==> config.mk <==
export PLATFORM = asap7
export DESIGN_NAME = fetch_sequencer
export DESIGN_NICKNAME = d
export VERILOG_FILES = /design/src/rtl/fetch_sequencer.sv
export SDC_FILE = /design/constraint.sdc
export NUM_CORES = 1
export LEC_CHECK = 0
export BUFFER_PORTS_ARGS = -buffer_cell BUFx2_ASAP7_75t_R
export CAP_MARGIN = 25
export CORE_MARGIN = 2
export CORE_UTILIZATION = 40
export CORNER = WC
export CTS_CLUSTER_SIZE = 28
export DETAILED_ROUTE_END_ITERATION = 6
export SYNTH_ARGS = -nofsm -noshare
export SYNTH_HDL_FRONTEND = slang
export SYNTH_SLANG_ARGS = --single-unit
==> constraint.sdc <==
# times in ps, capacitances in fF
create_clock -name clk -period 722 [get_ports clk]
set_input_delay 72.2 -clock clk [delete_from_list [all_inputs] [get_ports clk]]
set_output_delay 72.2 -clock clk [all_outputs]
set_load 0.5 [all_outputs]
==> src/rtl/fetch_sequencer.sv <==
// Instruction fetch controller: two byte reads over a req/ack memory port,
// assembled into a 16-bit instruction presented under a valid/ready handshake.
module fetch_sequencer #(
  parameter int ADDR_W   = 16,
  parameter int MAX_WAIT = 15
) (
  input  logic              clk,
  input  logic              rst,
  input  logic [ADDR_W-1:0] pc,
  input  logic              pc_valid,
  output logic              pc_ready,
  input  logic              flush,
  output logic [15:0]       inst,
  output logic              inst_valid,
  input  logic              inst_ready,
  output logic [ADDR_W-1:0] mem_addr,
  output logic              mem_req,
  input  logic              mem_ack,
  input  logic [7:0]        mem_rdata,
  output logic              busy,
  output logic              timeout
);

  typedef enum logic [2:0] {IDLE, REQ_LO, REQ_HI, HOLD, ERR} state_t;

  localparam logic [7:0] WAIT_LAST = 8'(MAX_WAIT - 1);

  state_t            state, state_nxt;
  logic [ADDR_W-1:0] addr_nxt;
  logic              req_nxt;
  logic [15:0]       inst_nxt;
  logic              ivld_nxt;
  logic [7:0]        cnt, cnt_nxt;
  logic              tmo_nxt;
  logic [7:0]        lo_byte, lo_nxt;
  logic              take;
  logic              ack;

  // pc_ready is forced low while reset is held so nothing is offered mid-reset.
  assign pc_ready = rst & (state == IDLE) & ~timeout;
  assign take     = pc_valid & pc_ready & ~flush;
  assign ack      = mem_req & mem_ack;

  always_comb begin
    state_nxt = state;
    addr_nxt  = mem_addr;
    req_nxt   = mem_req;
    inst_nxt  = inst;
    ivld_nxt  = inst_valid;
    cnt_nxt   = cnt;
    tmo_nxt   = timeout;
    lo_nxt    = lo_byte;
    case (state)
      IDLE: begin
        if (take) begin
          state_nxt = REQ_LO;
          addr_nxt  = pc;
          req_nxt   = 1'b1;
          cnt_nxt   = '0;
        end
      end
      REQ_LO: begin
        if (ack) begin
          lo_nxt    = mem_rdata;
          addr_nxt  = mem_addr + ADDR_W'(1);
          state_nxt = REQ_HI;
          cnt_nxt   = '0;
        end else begin
          cnt_nxt = cnt + 8'd1;
          if (cnt == WAIT_LAST) begin
            state_nxt = ERR;
            req_nxt   = 1'b0;
            tmo_nxt   = 1'b1;
          end
        end
      end
      REQ_HI: begin
        if (ack) begin
          inst_nxt  = {mem_rdata, lo_byte};
          req_nxt   = 1'b0;
          ivld_nxt  = 1'b1;
          state_nxt = HOLD;
        end else begin
          cnt_nxt = cnt + 8'd1;
          if (cnt == WAIT_LAST) begin
            state_nxt = ERR;
            req_nxt   = 1'b0;
            tmo_nxt   = 1'b1;
          end
        end
      end
      HOLD: begin
        if (inst_ready) begin
          ivld_nxt  = 1'b0;
          state_nxt = IDLE;
        end
      end
      ERR: begin
        req_nxt = 1'b0;
      end
      default: state_nxt = IDLE;
    endcase
    // Branch redirect overrides everything, including a same-cycle ack.
    if (flush) begin
      state_nxt = IDLE;
      req_nxt   = 1'b0;
      ivld_nxt  = 1'b0;
      cnt_nxt   = '0;
      tmo_nxt   = 1'b0;
      inst_nxt  = inst;
      lo_nxt    = lo_byte;
    end
  end

  always_ff @(posedge clk or negedge rst) begin
    if (!rst) begin
      state      <= IDLE;
      mem_addr   <= '0;
      mem_req    <= 1'b0;
      inst       <= '0;
      inst_valid <= 1'b0;
      cnt        <= '0;
      timeout    <= 1'b0;
      busy       <= 1'b0;
    end else begin
      state      <= state_nxt;
      mem_addr   <= addr_nxt;
      mem_req    <= req_nxt;
      inst       <= inst_nxt;
      inst_valid <= ivld_nxt;
      cnt        <= cnt_nxt;
      timeout    <= tmo_nxt;
      busy       <= (state_nxt != IDLE);
    end
  end

  // Low byte is pure datapath; it is only read after being captured.
  always_ff @(posedge clk) begin
    lo_byte <= lo_nxt;
  end

endmodule

# Word-level counts from Yosys, hierarchy flattened
# Index checks and enable logic that the tools add are counted.
# W data, S select, Z words.
# word_totals
register_bits,55
inputBits,30
output_inout_bits,37
elab_cells,76
# op_classes
addsub,2
eq_ne,13
muxes,29
bitwise_logic,7
n_reduce_logical,16
# ops
op,n
$mux W16,2
$mux W8,4
$pmux W16 S2,1
$pmux W8 S3,1
$reduce_and A3 Y1,7
$mux W3,6
$add A16 B1 Y16 const B,1
$ne A3 B3 Y1 const B,5
$pmux W3 S5,1
$mux W1,12
$add A8 B1 Y8 const B,1
$eq A8 B4 Y1 const B,1
$eq A3 B2 Y1 const B,2
$ne A2 B2 Y1 const B,3
$reduce_bool A2 Y1,3
$reduce_bool A3 Y1,2
$and A1 B1 Y1,5
$reduce_bool A5 Y1,1
$pmux W1 S4,1
$reduce_bool A4 Y1,1
$eq A3 B1 Y1 const B,1
$eq A3 B3 Y1 const B,1
$logic_not A3 Y1,1
$not A1 Y1,2
other kinds (2),2

# Depth between registers and ports, before layout
# depth
ltp_word,9
ltp_mapped,8
depth_no_buf,5

# Worst setup path after synthesis
# Ideal clock, no wire load.
# synth_path
path_kind,reg2reg
startpoint,register mem_addr[3]
endpoint,register mem_addr[13]
setup_ps,34.2
t_arrival_ps,407.1
required_time_ps,687.8
path_slack_ps,280.7
stages_incl_launch_ff,6
path_buffers,0
synth_period_minus_slack_ps,441.3
path_cell_list,DFFASRHQNx1 > OR5x1 > OR4x1 > OR5x1 > OAI21x1 > AO22x2
# synth_via
elab_chain_cells,3
# synth_lines
item,line,text
"start, declared",16,"output logic [ADDR_W-1:0] mem_addr,"
"start signal, assigned",127,mem_addr <= addr_nxt;
$add A16 B1 Y16,65,addr_nxt = mem_addr + ADDR_W'(1);
$mux W16,63,if (ack) begin
$pmux W16 S2,53,case (state)
# Every way passes these cells. The select of a mux whose other input is x is not followed.
# A chain may end at the register's enable or synchronous reset.

# Worst setup path after layout
# layout_path
startpoint,register state[1]
endpoint,register mem_addr[2]
# layout_via
elab_chain_cells,7
elab_cells_between_ends,11
cone_classes,eq/ne: 3; mux: 1; bitwise: 4; reduce/logical: 3
# layout_lines
item,line,text
"start, declared",28,"state_t state, state_nxt;"
"start signal, assigned",126,state <= state_nxt;
$logic_not A3 Y1,"40, 53",
$and A1 B1 Y1 (2 in a row),40,assign pc_ready = rst & (state == IDLE) & ~timeout;
$and A1 B1 Y1 (2 in a row),41,assign take = pc_valid & pc_ready & ~flush;
$ne A2 B2 Y1 (no line),n/a,
$reduce_and A3 Y1 (no line),n/a,
# Several ways; a longest one is shown, not always the timed one.

==> impl_metrics.toml <==
[status]
status = "completed"

[synth]
synth_seq_area_share = 0.436
synth_cell_types = 41
synth_comb_area_leader = "compound AO/OA/AOI/OAI gates"
synth_cells = 337
syn_avg_cell_area_um2 = 0.137
async_reset_ff_frac = 0.855
synth_xor_area_frac = 0.00347
syn_area_um2 = 46.2
synthAdderAreaFrac = 0.00284
synth_compound_area_frac = 0.245
synthFlopType = "DFFASRHQNx1"
synth_seq_cells = 55
ys.warnings.count = 1
synthSimpleGateAreaFrac = 0.223

[clock_network]
cts_inserted_buffers = 5
cts-resized-gates = 0
tritoncts = "built"
h-tree-depth = 2
clockRootBuffer = "BUFx4"
clock_path_buffers = 2
postCtsSetupRepairBufs = 0
ctsHoldBuffers = 3
clkTransAtPathRegs_ps = 54
clock-sinks = 55
clkLatencyLatePin_ps = 91

[sta]
min_period_over_period = 0.720
setup_tns_ps = 0
hold_viol = 0
drv_slew = 0
relSlewSlack = 0.457
max_slew.worst_pin.slew_ps = 174
setup_violations = 0
min_period_ps = 520
skew_ps = 9.88
hold_slack_ps = 5.70
rsz0062_at_grt = "no"
fmaxAchievable_mhz = 1920

[hold_path]
hold_depth = 3
hold_path_startpoint = "pc[6]"
holdPathEnd = "mem_addr[6]$_DFFE_PN0P_"
hp-class = "in2reg"

[route]
wl_per_cell_um = 1.95
viasPerCell = 6.58
ant_nets = 0
post-route-drc-count = 0
wl_mm = 1.01
drt_iter0_markers = 99
dr_total_vias = 3422
dr.pass1.iters = 3

[cells_and_area]
multi_input_area_um2 = 21.9
area_growth_pct = 19.2
drive_above_1_share = 0.317
final_util = 0.490
layout.nets = 471
diodes = 0
register_area_um2 = 20.1
fillers = 615
final_cell_area_um2 = 55.1

[critical_path]
critPathSlowestCell = "DFFASRHQNx1"
ff2ff_path_depth = 6
crit_path_frequent_cell = "OA21x2"
critPathKind = "reg2reg"
end_kind = "register"
crit_chain = "NAND2x1, NOR2x1, BUFx3, OA21x2, OAI21x1, OA21x2"
r2r-start = "state[1]$_DFF_PN0_"
arrival_ps = 583
path_max_fanout = 23
slowest_delay_ps = 154
crit_path_start_kind = "register"
r2r-end = "mem_addr[2]$_DFFE_PN0P_"
required_ps = 785
r2r_slack_ps = 202

[placed_design]
dp_hpwl_um = 762
gp_congestion = 0.538
placed_area_um2 = 53.6
io_buffer_count = 66

[global_routing]
grt_overflow = 0
grt_max_degree = 39
grtUsagem2 = 0.128
grt_first_pass_wirelength_mm = 1.62
grt.total_usage = 0.0566
use_m3 = 0.112
grt.busiest_layer = "M2"
grt_pass1_vias = 3168
grtUsagem4 = 0.0206

[pwr]
p_leak_uw = 0.560
peakVddDrop_v = 0.00121
power.density_nw_per_um2 = 2860

[floorplan]
io_pins = 67
die_h_um = 14.8
initial_core_util = 0.411
die_w_um = 14.8
die_area_um2 = 218
core_um2 = 113
rows = 39

[flow_run]
cap_viol_max_count = 0
## sequential cells by signal (all words and copies together), names as in the netlist
register	cells
busy	1
cnt	8
inst	16
inst_valid	1
lo_byte	8
mem_addr	16
mem_req	1
state	3
timeout	1
## placed cells by master, fill, tap and decap left out, types with 2 or more instances in the layout
master       netlist  routed
BUFx2             12      70
INVx1             48      48
DFFASRHQNx1       47      47
TIEHIx1            1      47
AND3x1            25      25
OA21x2            24      24
AO21x1            24      24
OAI21x1           17      17
NAND2x1           16      16
OR3x1             15      15
OR2x2             12      12
AOI21x1           12      12
AND2x2             9       9
AOI22x1            8       8
DFFHQNx1           8       8
OR4x1              7       7
AND4x1             6       6
NOR2x1             6       6
OR5x1              5       5
BUFx4              0       5
OAI22x1            3       3
AO221x1            2       2
OA211x2            2       2
NAND3x1            2       2
AO22x2             2       2
OA22x2             2       2
BUFx3              6       2
## stage by stage
step	worst slack [ps]	power [µW]	std cells
after floorplan	281	107	383
after global placement	226	121	509
after detailed placement	216	121	509
after CTS	205	160	520
after global routing	180	165	520
final	202	158	520
## worst max path at each step
stage / start / to / slack [ps] / depth (start not counted)
finish: state[1]$_DFF_PN0_ / mem_addr[2]$_DFFE_PN0P_ / 202 / 6
detailed placement: state[1]$_DFF_PN0_ / mem_addr[2]$_DFFE_PN0P_ / 216 / 6
global route: state[1]$_DFF_PN0_ / mem_addr[2]$_DFFE_PN0P_ / 180 / 6
global placement: state[1]$_DFF_PN0_ / mem_addr[2]$_DFFE_PN0P_ / 226 / 6
CTS: state[1]$_DFF_PN0_ / mem_addr[2]$_DFFE_PN0P_ / 205 / 6
floorplan: mem_addr[3]$_DFFE_PN0P_ / mem_addr[13]$_DFFE_PN0P_ / 281 / 5
## cell type report
type | count | share of cell area
multi-input combinational | 211 | 0.398
tie | 47 | 0.0373
inverter | 49 | 0.0391
sequential | 55 | 0.366
tap | 78 | 0.0413
timing repair buffer | 72 | 0.0957
clock inverter | 3 | 0.0140
clock buffer | 5 | 0.00926
## critical path, delay by kind of cell (launching register included)
family	cells	cell delay [ps]
AND/OR/NAND/NOR	2	152
AO/OA/AOI/OAI	3	99
buffers and inverters	1	81
flip-flops	1	154
## kinds of logic (layout without fill, tap and decap cells)
group           Yosys count  after routing
simple gates            108            108
compound gates          101            101
buf+inv                  70            129
flops                    55             55
fa+ha+maj                 1              1
other cells               1             47
xor+xnor                  1              1
## routing by layer
layer  vias up  wire length (µm)
M7           -                 0
M6           0                 0
M5           0                35
M4          39                83
M3         161               486
M2        1902               407
M1        1320                 -
## power by group
part,internal (µW),switching [µW],leakage (µW),total [µW]
Combinational,22.1,19.8,0.409,42.3
Sequential,66.8,9.43,0.135,76.4
Clock,13.0,26.1,0.0152,39.1
## synthesized netlist by cell type, drive strengths merged (2+ instances only)
master / number / area [µm²]
NOR2: 6 / 0.525
OA22: 2 / 0.292
DFFHQN: 8 / 2.33
AOI22: 8 / 1.17
AOI21: 12 / 1.40
AO22: 3 / 0.423
OR3: 16 / 1.41
AO221: 2 / 0.292
NAND2: 17 / 1.55
AND5: 2 / 0.408
AO21: 25 / 2.20
OA21: 24 / 2.45
BUF: 21 / 1.95
NAND3: 2 / 0.321
INV: 49 / 2.16
OA211: 2 / 0.233
OR2: 12 / 1.05
AND4: 6 / 0.612
OAI22: 3 / 0.437
OAI21: 17 / 1.98
AND2: 10 / 0.933
AND3: 25 / 2.19
DFFASRHQN: 47 / 17.8
OR4: 7 / 0.714
OR5: 5 / 0.583
Power figures use the tool's default switching activity.
